`config.mk`:
```
export PLATFORM = asap7
export DESIGN_NAME = mirror_display_driver
export DESIGN_NICKNAME = d
export VERILOG_FILES = /design/src/rtl/mirror_display_pkg.sv /design/src/rtl/bin8_to_bcd3.sv /design/src/rtl/mirror_display_driver.sv
export SDC_FILE = /design/constraint.sdc
export NUM_CORES = 1
export LEC_CHECK = 0
export ABC_AREA = 1
export BUFFER_PORTS_ARGS = -buffer_cell BUFx2_ASAP7_75t_R
export CORE_MARGIN = 1.5
export CORE_UTILIZATION = 30
export CORNER = TC
export DETAILED_ROUTE_END_ITERATION = 10
export PLACE_DENSITY = 0.51
export SLEW_MARGIN = 25
export SYNTH_ARGS = -nofsm -noshare
export SYNTH_HDL_FRONTEND = slang
export SYNTH_SLANG_ARGS = --single-unit
```
`constraint.sdc`:
```
# times in ps, capacitances in fF
create_clock -name clk -period 370 [get_ports clk]
set_clock_uncertainty 10 [all_clocks]
set_input_delay 74 -clock clk [delete_from_list [all_inputs] [get_ports clk]]
set_output_delay 74 -clock clk [all_outputs]
set_load 1 [all_outputs]
```
`src/rtl/mirror_display_pkg.sv`:
```
// mirror_display_pkg -- shared definitions for the mirror display driver.
//   state_t     : conversion FSM states (IDLE, CONVERT, LOAD)
//   SS_*        : data-type select encodings
//   SEG_* / LET_*: active-low 7-segment codes {g,f,e,d,c,b,a}
//   digit_seg() : BCD digit -> segment code
//   mode_seg()  : SS encoding -> mode letter code
package mirror_display_pkg;

    typedef enum logic [1:0] {
        IDLE    = 2'd0,
        CONVERT = 2'd1,
        LOAD    = 2'd2
    } state_t;

    localparam logic [1:0] SS_TEMP     = 2'd0;
    localparam logic [1:0] SS_AVG_MPG  = 2'd1;
    localparam logic [1:0] SS_INST_MPG = 2'd2;
    localparam logic [1:0] SS_MILES    = 2'd3;

    localparam logic [6:0] SEG_BLANK = 7'h7F;
    localparam logic [6:0] LET_T     = 7'h07;
    localparam logic [6:0] LET_A     = 7'h08;
    localparam logic [6:0] LET_I     = 7'h4F;
    localparam logic [6:0] LET_R     = 7'h2F;

    function automatic logic [6:0] digit_seg(input logic [3:0] d);
        case (d)
            4'd0:    return 7'h40;
            4'd1:    return 7'h79;
            4'd2:    return 7'h24;
            4'd3:    return 7'h30;
            4'd4:    return 7'h19;
            4'd5:    return 7'h12;
            4'd6:    return 7'h02;
            4'd7:    return 7'h78;
            4'd8:    return 7'h00;
            4'd9:    return 7'h10;
            default: return SEG_BLANK;
        endcase
    endfunction

    function automatic logic [6:0] mode_seg(input logic [1:0] ss);
        case (ss)
            SS_TEMP:     return LET_T;
            SS_AVG_MPG:  return LET_A;
            SS_INST_MPG: return LET_I;
            default:     return LET_R;
        endcase
    endfunction

endpackage

```
`src/rtl/bin8_to_bcd3.sv`:
```
// bin8_to_bcd3 -- 8-bit binary to 3-digit BCD, shift-add-3 (double dabble),
// one bit per cycle, MSB first, 8 cycles per conversion.
//   clk, reset : clock, synchronous active-high reset
//   start      : load din and begin a conversion (restarts any in progress)
//   din        : binary input 0..255
//   done       : high during the cycle whose edge performs the final shift
//   bcd        : {hundreds, tens, ones}; final once the last shift has landed
module bin8_to_bcd3 (
    input  logic        clk,
    input  logic        reset,
    input  logic        start,
    input  logic [7:0]  din,
    output logic        done,
    output logic [11:0] bcd
);
    logic [7:0]  sh;
    logic [3:0]  cnt;
    logic [11:0] adj;

    // Add 3 to any nibble >= 5 before the shift so it carries correctly.
    always_comb begin
        adj = bcd;
        for (int i = 0; i < 3; i++) begin
            if (bcd[4*i +: 4] >= 4'd5)
                adj[4*i +: 4] = bcd[4*i +: 4] + 4'd3;
        end
    end

    always_ff @(posedge clk) begin
        if (reset) begin
            sh  <= '0;
            bcd <= '0;
            cnt <= '0;
        end else if (start) begin
            sh  <= din;
            bcd <= '0;
            cnt <= 4'd8;
        end else if (cnt != 4'd0) begin
            {bcd, sh} <= {adj[10:0], sh, 1'b0};
            cnt       <= cnt - 4'd1;
        end
    end

    // Combinational so the FSM can leave CONVERT on the same edge as the
    // last shift, keeping the conversion at exactly 8 cycles.
    assign done = (cnt == 4'd1);

endmodule

```
`src/rtl/mirror_display_driver.sv`:
```
// mirror_display_driver -- converts the selected 8-bit mirror value to BCD
// and multiplexes mode letter + three digits onto a 4-digit 7-seg display.
//   clk, reset : clock, synchronous active-high reset
//   Display    : value 0..255;  SS : data type (letter shown on leftmost digit)
//   seg, an    : registered active-low segments / digit enables (an[0] right)
//   dp         : decimal point, always off (1)
//   busy       : high in CONVERT and LOAD
// Build option: define MIRROR_DISPLAY_LEADING_ZERO_BLANK_EN to blank leading
// zeros in the hundreds/tens digits.
module mirror_display_driver
    import mirror_display_pkg::*;
#(
    parameter int SCAN_DIV = 100000
) (
    input  logic       clk,
    input  logic       reset,
    input  logic [7:0] Display,
    input  logic [1:0] SS,
    output logic [6:0] seg,
    output logic [3:0] an,
    output logic       dp,
    output logic       busy
);
    localparam int CW = (SCAN_DIV > 1) ? $clog2(SCAN_DIV) : 1;

    state_t          state;
    logic            pending;
    logic [7:0]      cap_val;
    logic [1:0]      cap_ss;
    logic [3:0][6:0] digits;
    logic [CW-1:0]   scan_cnt;
    logic [1:0]      idx;
    logic            trigger, start, bcd_done;
    logic [11:0]     bcd;
    logic [6:0]      d2_code, d1_code;

    assign trigger = pending || (Display != cap_val) || (SS != cap_ss);
    // LOAD re-checks the inputs and chains straight into a new conversion,
    // so a change that arrived mid-conversion costs no idle cycle.
    assign start   = trigger && (state == IDLE || state == LOAD);
    assign busy    = (state != IDLE);
    assign dp      = 1'b1;

    bin8_to_bcd3 u_bcd (
        .clk   (clk),
        .reset (reset),
        .start (start),
        .din   (Display),
        .done  (bcd_done),
        .bcd   (bcd)
    );

`ifdef MIRROR_DISPLAY_LEADING_ZERO_BLANK_EN
    assign d2_code = (bcd[11:8] == 4'd0) ? SEG_BLANK : digit_seg(bcd[11:8]);
    assign d1_code = (bcd[11:4] == 8'd0) ? SEG_BLANK : digit_seg(bcd[7:4]);
`else
    assign d2_code = digit_seg(bcd[11:8]);
    assign d1_code = digit_seg(bcd[7:4]);
`endif

    always_ff @(posedge clk) begin
        if (reset) begin
            state   <= IDLE;
            pending <= 1'b1;
            cap_val <= '0;
            cap_ss  <= '0;
            digits  <= {4{SEG_BLANK}};
        end else begin
            case (state)
                IDLE: begin
                    if (trigger) begin
                        cap_val <= Display;
                        cap_ss  <= SS;
                        pending <= 1'b0;
                        state   <= CONVERT;
                    end
                end
                CONVERT: begin
                    if (bcd_done) state <= LOAD;
                end
                LOAD: begin
                    digits <= {mode_seg(cap_ss), d2_code, d1_code,
                               digit_seg(bcd[3:0])};
                    if (trigger) begin
                        cap_val <= Display;
                        cap_ss  <= SS;
                        state   <= CONVERT;
                    end else begin
                        state   <= IDLE;
                    end
                end
                default: state <= IDLE;
            endcase
        end
    end

    // Scan: seg reads the whole digit register set in one edge, so a LOAD
    // never produces a half-updated digit.
    always_ff @(posedge clk) begin
        if (reset) begin
            scan_cnt <= '0;
            idx      <= '0;
            seg      <= SEG_BLANK;
            an       <= 4'hF;
        end else begin
            if (scan_cnt == CW'(SCAN_DIV - 1)) begin
                scan_cnt <= '0;
                idx      <= idx + 2'd1;
            end else begin
                scan_cnt <= scan_cnt + 1'b1;
            end
            seg <= digits[idx];
            an  <= ~(4'b0001 << idx);
        end
    end

endmodule

```
# Word level (Yosys, flattened, before mapping)

Memories as Yosys holds them, arrays and structs flattened. A register that Yosys moved wholly into a read port is not among the register bits.
Index checks and enable logic that the tools add are counted.

Add/subtract/negate cells: 6
Order comparisons: 4
Eq/ne operators: 10
Shift-type cells: 1
Multiplexer cells: 14
Bitwise operators: 1
Reductions and logical operators: 15

Operator list:

| kind                                                 | count |
|---|---|
| case mux 7 bit (3 select lines)                      | 1 |
| adder 17 x 1 -> 17 bit (second input constant)       | 1 |
| equality test 17 bit (second input constant)         | 1 |
| two-way mux 4 bit                                    | 4 |
| two-way mux 8 bit                                    | 2 |
| binary-select mux 7 bit (select 2 bit)               | 1 |
| >= comparator 4 x 3 -> 1 bit (second input constant) | 3 |
| adder 4 x 2 -> 4 bit (second input constant)         | 2 |
| != test 8 bit                                        | 1 |
| two-way mux 7 bit                                    | 1 |
| case mux 2 bit (3 select lines)                      | 1 |
| AND reduction 2 bit                                  | 3 |
| OR reduction 2 bit                                   | 3 |
| equality test 2 x 1 -> 1 bit (second input constant) | 2 |
| equality test 2 bit (second input constant)          | 2 |
| equality test 4 x 1 -> 1 bit (second input constant) | 1 |
| logical NOT 2 bit                                    | 2 |
| two-way mux 2 bit                                    | 2 |
| != test 2 bit (second input constant)                | 2 |
| inverter 4 bit                                       | 1 |
| nonzero test 2 bit                                   | 2 |
| nonzero test 4 bit                                   | 1 |
| left shift 1 x 2 -> 4 bit (first input constant)     | 1 |
| subtractor 4 x 1 -> 4 bit (second input constant)    | 1 |
| other kinds (8)                                      | 10 |

Register bits: 74
ROM bits: 336
Output and inout bits: 13
Logic and storage cells: 67
Memories kept: 3

Memory list:

| memory           | depth | bits a word | read ports | clocked after memory_dff | wr ports | RTL line                 | text |
|---|---|---|---|---|---|---|---|
| (name not given) | 16    | 7           | 1          | 1                        | 0        | mirror_display_pkg.sv:27 | `case (d)` |
| (name not given) | 16    | 7           | 1          | 1                        | 0        | mirror_display_pkg.sv:27 |  |
| (name not given) | 16    | 7           | 1          | 1                        | 0        | mirror_display_pkg.sv:27 |  |

# Longest topological paths before layout

Gate-level depths: netlist of the first run.

Word-level depth: 5
Depth in mapped cells: 10
Mapped depth without buffers: 9

# Modules after synthesis

A second synthesis of the first run with hierarchy kept.

Cells, all modules: 595
Area total of the unflattened synthesis: 73.585 µm²

By module, submodules not included:

| module                | times used | cells an instance | area an instance (µm²) | sequential area each (µm²) |
|---|---|---|---|---|
| mirror_display_driver | 1          | 433               | 53.144                 | 20.120 |
| bin8_to_bcd3          | 1          | 162               | 20.441                 | 6.998 |

# Worst setup path before layout of the first run

OpenSTA, ideal clock, no wires.

Path type: input-to-reg
From: input Display[1]
To: register cap_val[6]
Setup time: 21.5 ps
Data arrival time: 244.4 ps
Path slack: 94.2 ps
Stages: 9
Buffers on the path: 2
Path through: INVx1 AOI21x1 NAND2x1 NOR2x1 NAND2x1 OAI21x1 BUFx6f BUFx6f OAI22x1

Longest elaborated chain between the ends: 4

RTL lines:

| what                          | RTL line                    | text |
|---|---|---|
| start, declared               | mirror_display_driver.sv:17 | `input logic [7:0] Display,` |
| != test 8 bit                 | mirror_display_driver.sv:37 | `assign trigger = pending \|\| (Display != cap_val) \|\| (SS != cap_ss);` |
| logical OR 1 bit (2 in a row) | mirror_display_driver.sv:37 |  |
| AND reduction 2 bit (no line) | --                          |  |
| end signal, assigned          | mirror_display_driver.sv:72 | `cap_val <= Display;` |
| end signal, assigned          | mirror_display_driver.sv:85 | `cap_val <= Display;` |
| end, declared                 | mirror_display_driver.sv:28 | `logic [7:0] cap_val;` |

Every way passes these cells.
A chain may end at the register's enable or synchronous reset.

# Worst setup path after layout of the first run

From: register cap_ss[1]
To: register u_bcd.bcd[1]

Longest elaborated chain between the ends: 4

RTL lines:

| what                         | RTL line                    | text |
|---|---|---|
| start, declared              | mirror_display_driver.sv:29 | `logic [1:0] cap_ss;` |
| start signal, assigned       | mirror_display_driver.sv:66 | `cap_ss <= '0;` |
| start signal, assigned       | mirror_display_driver.sv:73 | `cap_ss <= SS;` |
| start signal, assigned       | mirror_display_driver.sv:86 | `cap_ss <= SS;` |
| != test 2 bit                | mirror_display_driver.sv:37 |  |
| logical OR 1 bit             | mirror_display_driver.sv:37 |  |
| logical AND 1 bit            | mirror_display_driver.sv:40 | `assign start = trigger && (state == IDLE \|\| state == LOAD);` |
| OR reduction 2 bit (no line) | --                          |  |
| end signal, assigned         | bin8_to_bcd3.sv:39          | `{bcd, sh} <= {adj[10:0], sh, 1'b0};` |
| end, declared                | bin8_to_bcd3.sv:14          | `output logic [11:0] bcd` |

Every way passes these cells.

==> impl_summary.log, run 1 <==
INFO  metric via_count_of_the_first_global_routing_pass = ~4200
INFO  metric hp-start = SS[0]
INFO  metric syn_nets = 580
INFO  metric crit-reg2reg-launch = cap_ss[1]$_SDFFE_PP0P_
INFO  metric clkLatencyLatePin = around 67 ps
INFO  metric worstSetupEndpointType = flip-flop
INFO  metric netlist_area = around 70 um2
INFO  metric total_track_usage = between 4 and 5%
INFO  metric async_reset_ff_share = 0%
INFO  metric worst-endpoint-required = approximately 420 ps
INFO  metric cts_inserted_buffers = 9
INFO  metric critPathLaunch = cap_ss[1]$_SDFFE_PP0P_
INFO  metric finalInstanceArea = between 70 and 80 um2
INFO  metric dr_total_vias = 4465
INFO  metric irDropWorstVdd = about 2400 uV
INFO  metric final_weighted_congestion_in_routability_driven_placement = about 0.53
INFO  metric routed_wl = roughly 1200 um
INFO  metric layout_common_cells = 96 x INVx1, 93 x DFFHQNx1, 60 x NAND2x1
INFO  metric num_rows = 56
INFO  metric top_usage_layer = M2
INFO  metric cap_viol_max_count = 0
INFO  metric routed_wl_m4 = 61 um
INFO  metric cts_post_setup_buffers_inserted = 0
INFO  metric hold_path.class = in2reg
INFO  metric clock_sink_count = 93
INFO  metric grt.overflow.total = 0
INFO  metric flow.area_growth_from_synthesis = 10.2%
INFO  metric finalCriticalPeriod = 304 ps
INFO  metric insertedDiodeCount = 0
INFO  metric dominantRegCellSynth = DFFHQNx1
INFO  metric worst_setup_hold_path_clk_slew = between 20 and 30 ps
INFO  metric drt-vias-per-instance = around 6.3
INFO  metric drt_first_iter_violations = 123
INFO  metric floorplan.die.height = roughly 18 um
INFO  metric m3_usage = 8.84%
INFO  metric ctsResizeCount = 0
INFO  metric chipWidth = between 15 and 20 um
INFO  metric ys_types = 35
INFO  metric h-tree-depth = 3
INFO  metric detailroute.wirelength.m3 = around 590 um
INFO  metric finish.net_count = 600
INFO  metric worstMarginPinSlew = between 100 and 150 ps
INFO  metric cts_root_buffer = BUFx4
INFO  metric area_of_placed_instances = 74.2 um2
INFO  metric drt-m2-wl = roughly 550 um
INFO  metric power_density = 8710 nW/um2
INFO  metric cts-hold-fix-buffers = 0
INFO  metric design.die.area = between 300 and 400 um2
INFO  metric gr-usage-m4 = 1.32%
INFO  metric layout.cells.most_common = INVx1
INFO  metric max_freq = 3290 MHz
INFO  metric layout_worst_path_cycle_share = 82.1%
INFO  metric critPathMaxFanout = 21
INFO  metric final.setup.tns = 0 ps
INFO  metric timing.slew.headroom = between 50% and 60%
INFO  metric slew_viol_final = 0
INFO  metric synth-seq-cells = 93
INFO  metric port-buffer-count = 23
INFO  metric synth-warning-count = 1
INFO  metric status = finished, final reports clean
INFO  metric wl_per_cell = 1.73 um
INFO  metric m2_usage = between 10% and 20%
INFO  metric pre_cts_ws = 54.6 ps
INFO  metric critical_path_arrival = approximately 350 ps
INFO  metric worstSetupStartpointType = flip-flop
INFO  metric seq_area_frac_synth = about two fifths
INFO  metric floorplan.core_area = 231 um2
INFO  metric critPathKind = reg2reg
INFO  metric static-leakage-power = ~0.065 uW
INFO  metric hold_viol = 0
INFO  metric detailed_router_iteration_count_before_antenna_repair = 2
INFO  metric syn_area_per_cell = 0.124 um2
INFO  metric synth_cells = approximately 570
INFO  metric boundaryPins = 25
INFO  metric timing.final.ws_setup = 66.2 ps
INFO  metric grt_max_degree = 24
INFO  metric antenna_left = 0
INFO  metric grt_pass1_wl = about 2000 um
INFO  metric rsz0062_at_grt = no
INFO  metric finalSetupViolations = 0
INFO  metric effective_utilization_at_floorplan = a little over 30%
INFO  metric tritoncts = built
INFO  metric hpwlAfterDp = 896 um
INFO  metric drt_drc_violations_left = 0
INFO  metric layout-drive-gt1-share = 17.5%
INFO  metric cts_buffer_depth = 2
[cells in the mapped netlist (all sizes together) (10+ instances only)]
cell	instances	area (um2)
INV	98	4.30
DFFHQN	93	27.1
NAND2	61	5.39
NOR2	58	5.19
AO21	51	4.46
BUF	27	2.36
AND3	24	2.11
AOI21	23	2.68
AND2	18	1.57
OR3	14	1.22
AO221	12	1.75
NAND3	12	1.92
XOR2	12	1.92
AND4	11	1.12
OAI21	11	1.28
OAI22	10	1.46
[kinds of logic after synthesis]
| kind of cell | after synthesis | synth area share [%] |
|---|---|---|
| buffers and inverters | 125 | 9.48 |
| DFF | 93 | 38.6 |
| and+or+nand+nor | 205 | 27.6 |
| other | 1 | 0.0622 |
| AOI/OAI and AO/OA | 128 | 20.6 |
| xor gates and xnor gates | 16 | 3.67 |
[sequential cells by signal (all words and copies together) (netlist names)]
name       count
seg            7
cap_val        8
u_bcd.bcd     12
scan_cnt      17
digits        26
pending        1
an             4
idx            2
u_bcd.sh       8
state          2
u_bcd.cnt      4
cap_ss         2
[area by class of cell]
cell class	count	area [um2]
clock buffers	14	2.87
inverters	98	4.32
clock inverters	2	0.394
flip-flops and latches	93	27.1
fillers	1099	154
tie cells	1	0.0437
repair buffers	36	2.99
multi-input cells	349	36.5
well taps	112	3.27
[critical path: stages, from the launching register on]
cell	delay, ps
DFFHQNx1	82
XNOR2x1	32
NOR3x1	27
NAND2x1	21
OAI21x1	21
NAND2x2	61
AOI211x1	29
[power breakdown]
| group | switching [uW] | leakage, uW | internal (uW) |
|---|---|---|---|
| Clock | 110 | 0.00447 | 165 |
| Sequential | 9.60 | 0.0203 | 307 |
| Combinational | 49.9 | 0.0407 | 33.5 |
[metal layers]
layer	up-vias	part of all wire [%]
M1	1876	-
M5	0	1.8
M2	2426	45
M7	-	0
M4	25	5.0
M3	138	48
M6	0	0
[path summary, 6_finish.rpt]
check,end,depth (start not counted),slack (ps)
worst max register to register,u_bcd.bcd[1]$_SDFFE_PP0P_,6,66
worst min register to register,cap_val[6]$_SDFFE_PP0P_,1,43
worst min-delay path,cap_ss[0]$_SDFFE_PP0P_,3,19
worst max-delay path,u_bcd.bcd[1]$_SDFFE_PP0P_,6,66
[stage by stage]
stage	total power [uW]	cells	hold slack, ps	util (%)
global route	694	705	15.6	33.5
CTS	680	705	16.7	33.5
finish	675	705	19.2	33.5
floorplan	403	568	41.7	-
global placement	413	689	43.2	32.1
detailed placement	413	689	44.0	32.1
(Power assumes the default switching activity.)
==> run 2, diff against run 1 <==
--- a/config.mk
+++ b/config.mk
@@ -5,7 +5,7 @@
 export SDC_FILE = /design/constraint.sdc
 export NUM_CORES = 1
 export LEC_CHECK = 0
-export ABC_AREA = 1
+export ABC_AREA = 0
 export BUFFER_PORTS_ARGS = -buffer_cell BUFx2_ASAP7_75t_R
 export CORE_MARGIN = 1.5
 export CORE_UTILIZATION = 30
==> constraint.sdc (replaced) <==
# times in ps, capacitances in fF
create_clock -name clk -period 300 [get_ports clk]
set_clock_uncertainty 10 [all_clocks]
set_input_delay 60 -clock clk [delete_from_list [all_inputs] [get_ports clk]]
set_output_delay 60 -clock clk [all_outputs]
set_load 1 [all_outputs]
==> impl_summary.log, run 2 <==
INFO  metric status = finished, final reports clean
INFO  metric total_track_usage = 4.75%
INFO  metric synth.most_common_cell = DFFHQNx1
INFO  metric syn_area_per_cell = between 0.1 and 0.15 um2
INFO  metric sequential_fraction_of_design_power = between 50% and 60%
INFO  metric grt_max_degree = 34
INFO  metric insertedDiodeCount = 0
INFO  metric drt-vias-per-instance = between 6 and 7
INFO  metric largest_register_ffs = 26
INFO  metric hold_path.class = in2reg
INFO  metric grt.overflow.total = 0
INFO  metric dr_total_vias = about 4400
INFO  metric effective_utilization_at_floorplan = between 30% and 40%
INFO  metric port-buffer-count = 23
INFO  metric clock_power_share = a little under two fifths
INFO  metric synth_largest_area_cell = DFFHQNx1
INFO  metric cts_root_buffer = BUFx4
INFO  metric via_count_of_the_first_global_routing_pass = ~4200
INFO  metric syn_nets = 543
INFO  metric sw_frac_of_total = around a quarter
INFO  metric drt_first_iter_violations = 124
INFO  metric netSwitchingPower = 186 uW
INFO  metric clock_sink_count = a little over 90
INFO  metric routed_wl = between 1000 and 1500 um
INFO  metric final_weighted_congestion_in_routability_driven_placement = around 0.53
INFO  metric finalCriticalPeriod = 297 ps
INFO  metric seq_area_frac_synth = between 40% and 50%
INFO  metric critPathKind = reg2reg
INFO  metric comb_power_share = between 10% and 20%
INFO  metric dominantRegCellSynth = DFFHQNx1
INFO  metric hold-worst-slack = ~3.5 ps
INFO  metric max_flop_register = digits
INFO  metric worstSetupEndpointType = flip-flop
INFO  metric synth_top_cells_by_area = DFFHQNx1 40%, NAND2x1 6.4%, AO21x1 4.8%
INFO  metric layout_worst_path_cycle_share = around 99%
INFO  metric fin_util = 34.3%
INFO  metric rsz0062_at_grt = yes
INFO  metric num_rows = 54
INFO  metric finish.net_count = 572
INFO  metric cap_viol_max_count = 0
INFO  metric drt_drc_violations_left = 0
INFO  metric worstSetupStartpointType = flip-flop
INFO  metric worst_setup_hold_path_clk_slew = a little over 30 ps
INFO  metric cts_buffer_depth = 2
INFO  metric async_reset_ff_share = 0%
INFO  metric synth-seq-cells = between 90 and 100
INFO  metric synth_cells = around 530
INFO  metric largestRegisters = digits (26), scan_cnt (17), u_bcd.bcd (12)
INFO  metric chipWidth = 18.0 um
INFO  metric worst-endpoint-required = roughly 340 ps
INFO  metric cts_inserted_buffers = 9
INFO  metric layout_common_cells = 93 x DFFHQNx1, 55 x INVx1, 49 x NAND2x1
INFO  metric floorplan.die.height = between 15 and 20 um
INFO  metric ys_types = 32
INFO  metric antenna_left = 0
INFO  metric design.die.area = around 320 um2
INFO  metric tritoncts = built
INFO  metric max_freq = ~3400 MHz
INFO  metric synth.top_cell.area_share = a little over 40%
INFO  metric timing.slew.headroom = about 66%
INFO  metric flow.area_growth_from_synthesis = 11.2%
INFO  metric boundaryPins = 25
INFO  metric layout.cells.most_common = DFFHQNx1
INFO  metric netlist_area = around 67 um2
INFO  metric power_report.internal_total = ~570 uW
INFO  metric critPathMaxFanout = 4
INFO  metric floorplan.core_area = 217 um2
INFO  metric grt_pass1_wl = roughly 2000 um
INFO  metric h-tree-depth = 3
INFO  metric synth-warning-count = 1
INFO  metric power_density = around 10000 nW/um2
INFO  metric hpwlAfterDp = a little over 900 um
INFO  metric worstMarginPinSlew = approximately 110 ps
INFO  metric finalSetupViolations = 0
INFO  metric layout-drive-gt1-share = 32.6%
INFO  metric detailed_router_iteration_count_before_antenna_repair = 3
INFO  metric wl_per_cell = between 1.5 and 2 um
INFO  metric critical_path_arrival = roughly 340 ps
INFO  metric static-leakage-power = ~0.07 uW
INFO  metric slew_viol_final = 0
INFO  metric hold_viol = 0
INFO  metric clkLatencyLatePin = 68 ps
INFO  metric final.setup.tns = 0 ps
INFO  metric netlist_top_cells_count = 93 x DFFHQNx1, 55 x INVx1, 49 x NAND2x1
INFO  metric irDropWorstVdd = approximately 3200 uV
-- run 2: cell families after synthesis --
family	Yosys count	share of synthesized area (%)
AND/OR/NAND/NOR	203	27.2
XOR/XNOR	16	3.85
buffers and inverters	92	7.63
AO/OA/AOI/OAI	126	20.8
flip-flops	93	40.4
other	1	0.0652
-- run 2: layout make-up --
class | count | area [um2]
multi-input cells | 345 | 34.9
repair buffers | 55 | 4.59
flip-flops and latches | 93 | 27.1
clock inverters | 2 | 0.175
inverters | 55 | 2.41
well taps | 108 | 3.15
fillers | 1011 | 143
clock buffers | 14 | 2.23
tie cells | 1 | 0.0437
-- run 2: power by group through the flow --
stage / clock network (uW) / registers, uW / logic [uW]
final: 281 / 386 / 90.8
after global routing: 295 / 387 / 95.8
after CTS: 285 / 386 / 91.4
after detailed placement: 0 / 402 / 91.0
after global placement: 0 / 402 / 90.5
after floorplan: 0 / 399 / 76.4
-- run 2: worst paths after layout --
check / cells after the start / from / to / slack, ps
setup / recovery: 5 / scan_cnt[5]$_SDFF_PP0_ / scan_cnt[16]$_SDFF_PP0_ / 3
hold / removal: 2 / Display[2] / cap_val[2]$_SDFFE_PP0P_ / 4
hold reg to reg: 1 / state[1]$_SDFFE_PP0P_ / state[1]$_SDFFE_PP0P_ / 53
setup reg to reg: 5 / scan_cnt[5]$_SDFF_PP0_ / scan_cnt[16]$_SDFF_PP0_ / 3
-- run 2: metrics by stage --
| step | total power [uW] | instances | setup slack [ps] | instance area, um2 |
|---|---|---|---|---|
| finish | 758 | 673 | 2.63 | 74.6 |
| global route | 777 | 673 | -5.59 | 74.6 |
| CTS | 762 | 672 | 0.544 | 74.4 |
| detailed placement | 493 | 656 | -6.55 | 72.0 |
| global placement | 492 | 656 | -3.26 | 72.0 |
| floorplan | 476 | 531 | -27.9 | 67.1 |
-- run 2: layer usage --
metal  up-vias  wire length (um)  global-route usage [%]  part of all wire (%)
M1        1837                 -                       -                     -
M2        2486               577                    11.3                    46
M3          99               601                    9.26                    48
M4          26                35                   0.725                   2.8
M5           0                31                    1.79                   2.5
M6           0                 0                       0                     0
M7           -                 0                       0                     0
-- run 2: what timing repair did --
item                                    4_1_cts  5_1_grt
pin swaps                                     1        2
gates resized for setup                       0        1
hold buffers                                  0        0
endpoints found under the hold margin         0        0
setup buffers                                 0        1
endpoints found under the setup margin        1        4
-- run 2: critical path, stage by stage, from the launching register on --
cell and delay [ps]:
DFFHQNx1 57, OR4x1 44, OR5x1 59, OR5x1 66, OAI21x1 19, AND3x2 29
==> run 3, diff against run 2 <==
--- a/config.mk
+++ b/config.mk
@@ -7,11 +7,13 @@
 export LEC_CHECK = 0
 export ABC_AREA = 0
 export BUFFER_PORTS_ARGS = -buffer_cell BUFx2_ASAP7_75t_R
+export CORE_ASPECT_RATIO = 0.6
 export CORE_MARGIN = 1.5
 export CORE_UTILIZATION = 30
 export CORNER = TC
 export DETAILED_ROUTE_END_ITERATION = 10
 export PLACE_DENSITY = 0.51
+export REMOVE_ABC_BUFFERS = 1
 export SLEW_MARGIN = 25
 export SYNTH_ARGS = -nofsm -noshare
 export SYNTH_HDL_FRONTEND = slang
==> impl_summary.log, run 3 (synthesis results as in run 2) <==
INFO  metric drt_first_iter_violations = around 120
INFO  metric routed_wl_m4 = ~68 um
INFO  metric critical_path_arrival = around 340 ps
INFO  metric static-leakage-power = 0.0708 uW
INFO  metric drt-m2-wl = around 640 um
INFO  metric via_count_of_the_first_global_routing_pass = between 4000 and 5000
INFO  metric layout_common_cells = 93 x DFFHQNx1, 55 x INVx1, 49 x NAND2x1
INFO  metric slew_viol_final = 0
INFO  metric worst-endpoint-required = ~350 ps
INFO  metric reg2reg_slack = between 3 and 4 ps
INFO  metric layout_worst_path_cycle_share = 98.7%
INFO  metric antenna_left = 0
INFO  metric final_weighted_congestion_in_routability_driven_placement = 0.552
INFO  metric cts_inserted_buffers = 9
INFO  metric chipWidth = ~22 um
INFO  metric layout.cells.most_common = DFFHQNx1
INFO  metric detailed_router_iteration_count_before_antenna_repair = 3
INFO  metric hp-start = Display[5]
INFO  metric largestRegisters = digits (26), scan_cnt (17), u_bcd.bcd (12)
INFO  metric clkLatencyLatePin = between 60 and 70 ps
INFO  metric crit-reg2reg-launch = scan_cnt[3]$_SDFF_PP0_
INFO  metric hold-worst-slack = slightly below 6 ps
INFO  metric timing.critical_path.buf_inv = 0
INFO  metric max_freq = 3380 MHz
INFO  metric h-tree-depth = 3
INFO  metric cpPeakStageDelay = about 66 ps
INFO  metric tritoncts = built
INFO  metric layout-drive-gt1-share = between 30% and 40%
INFO  metric slowest_stage = OR5x1
INFO  metric finish.net_count = slightly below 600
INFO  metric drt_drc_violations_left = 0
INFO  metric wl_per_cell = 1.92 um
INFO  metric critPathKind = reg2reg
INFO  metric grt_pass1_wl = 2030 um
INFO  metric power_density = between 10000 and 15000 nW/um2
INFO  metric drt-vias-per-instance = around 7
INFO  metric cap_viol_max_count = 0
INFO  metric hold_path_end = cap_val[5]$_SDFFE_PP0P_
INFO  metric cts_buffer_depth = 2
INFO  metric ordered_cell_list_for_the_critical_path = OR4x1 -> OR5x1 -> OR5x1 -> OAI21x1 -> AND3x2
INFO  metric r2r_depth = 5
INFO  metric floorplan.core_area = ~220 um2
INFO  metric design.die.area = about 330 um2
INFO  metric timing.critical_path.max_delay_family = simple AND/OR/NAND/NOR gates
INFO  metric hold_viol = 0
INFO  metric flow.area_growth_from_synthesis = 11.6%
INFO  metric worstSetupStartpointType = flip-flop
INFO  metric worst_setup_hold_path_clk_slew = roughly 30 ps
INFO  metric detailroute.wirelength.m3 = between 500 and 600 um
INFO  metric finalCriticalPeriod = around 300 ps
INFO  metric layout.area.seq = ~27 um2
INFO  metric largest_register_ffs = 26
INFO  metric num_rows = between 40 and 50
INFO  metric multi_input_area = 34.9 um2
INFO  metric total_track_usage = between 4 and 5%
INFO  metric routed_wl = 1260 um
INFO  metric grt_max_degree = 34
INFO  metric num-fill-cells = approximately 1000
INFO  metric finalSetupViolations = 0
INFO  metric clock_sink_count = between 90 and 100
INFO  metric worstMarginPinSlew = between 100 and 150 ps
INFO  metric timing.critical_path.mode_cell = OR5x1
INFO  metric dp.cells = approximately 630
INFO  metric min_path_cells = 2
INFO  metric insertedDiodeCount = 0
INFO  metric worstSetupEndpointType = flip-flop
INFO  metric cts_root_buffer = BUFx4
INFO  metric dr_total_vias = 4541
INFO  metric status = finished, final reports clean
INFO  metric final-instance-count-excl-fill = approximately 660
INFO  metric floorplan.die.height = between 10 and 15 um
INFO  metric boundaryPins = 25
INFO  metric totalPowerFinal = roughly 760 uW
INFO  metric effective_utilization_at_floorplan = between 30% and 40%
INFO  metric pre_cts_ws = 1.04 ps
INFO  metric critPathMaxFanout = 4
INFO  metric port-buffer-count = 23
INFO  metric grt.overflow.total = 0
INFO  metric irDropWorstVdd = between 3000 and 4000 uV
INFO  metric worstReg2RegEnd = scan_cnt[16]$_SDFF_PP0_
INFO  metric hold_path.class = in2reg
INFO  metric max_flop_register = digits
INFO  metric timing.slew.headroom = about two thirds
INFO  metric timing.final.ws_setup = roughly 3.8 ps
INFO  metric hpwlAfterDp = 933 um
## run 3: worst max path at each step
| stage | start | to | slack (ps) | cells after the start |
|---|---|---|---|---|
| 2_1_floorplan | scan_cnt[0]$_SDFF_PP0_ | scan_cnt[16]$_SDFF_PP0_ | -28 | 5 |
| 3_3_place_gp | Display[2] | u_bcd.sh[0]$_SDFFE_PP0P_ | 3 | 7 |
| 4_1_cts | scan_cnt[3]$_SDFF_PP0_ | scan_cnt[16]$_SDFF_PP0_ | 3 | 5 |
| 6_report | scan_cnt[3]$_SDFF_PP0_ | scan_cnt[16]$_SDFF_PP0_ | 4 | 5 |
| 5_1_grt | scan_cnt[3]$_SDFF_PP0_ | scan_cnt[16]$_SDFF_PP0_ | -0.7 | 5 |
| 3_5_place_dp | Display[7] | u_bcd.sh[0]$_SDFFE_PP0P_ | 1 | 7 |
## run 3: metal layers
layer  track usage, %  share of wire (%)  vias to the layer above
M1                  -                  -                     1853
M2               12.7                 50                     2487
M3               7.94                 41                      168
M4               1.43                5.4                       33
M5               1.48                3.2                        0
M6                  0                  0                        0
M7                  0                  0                        -
## run 3: worst register-to-register path, stage by stage, from the launching register on
cell and delay (ps):
DFFHQNx1 59, OR4x1 45, OR5x1 57, OR5x1 66
OAI21x1 19, AND3x2 29
## run 3: report_power, final
group          leakage, uW  internal, uW  switching (uW)
clock              0.00335           147             135
sequential          0.0203           377            8.79
combinational       0.0471          47.7            46.9
total               0.0708           571             191
## run 3: layout make-up
cell class                 instances  area share [%]
clock buffer                      13            2.82
clock inverter                     3           0.701
inverter                          55            3.21
multi-input combinational        345            46.6
sequential                        93            36.2
tap                               84            3.27
tie                                1          0.0584
timing repair buffer              63            7.11
## run 3: timing repair
item,CTS,global route
setup buffers,0,2
endpoints found under the hold margin,2,4
setup endpoints to repair,0,4
hold buffers,2,4
gates resized for setup,0,1
## run 3: through the flow
| step | util (%) | area, um2 | TNS, ps |
|---|---|---|---|
| final | 34.2 | 74.8 | 0 |
| after floorplan | - | 64.4 | -306 |
| after CTS | 34.0 | 74.3 | 0 |
| after detailed placement | 32.7 | 71.5 | 0 |
| after global placement | 32.7 | 71.5 | 0 |
| after global routing | 34.2 | 74.8 | -0.699 |
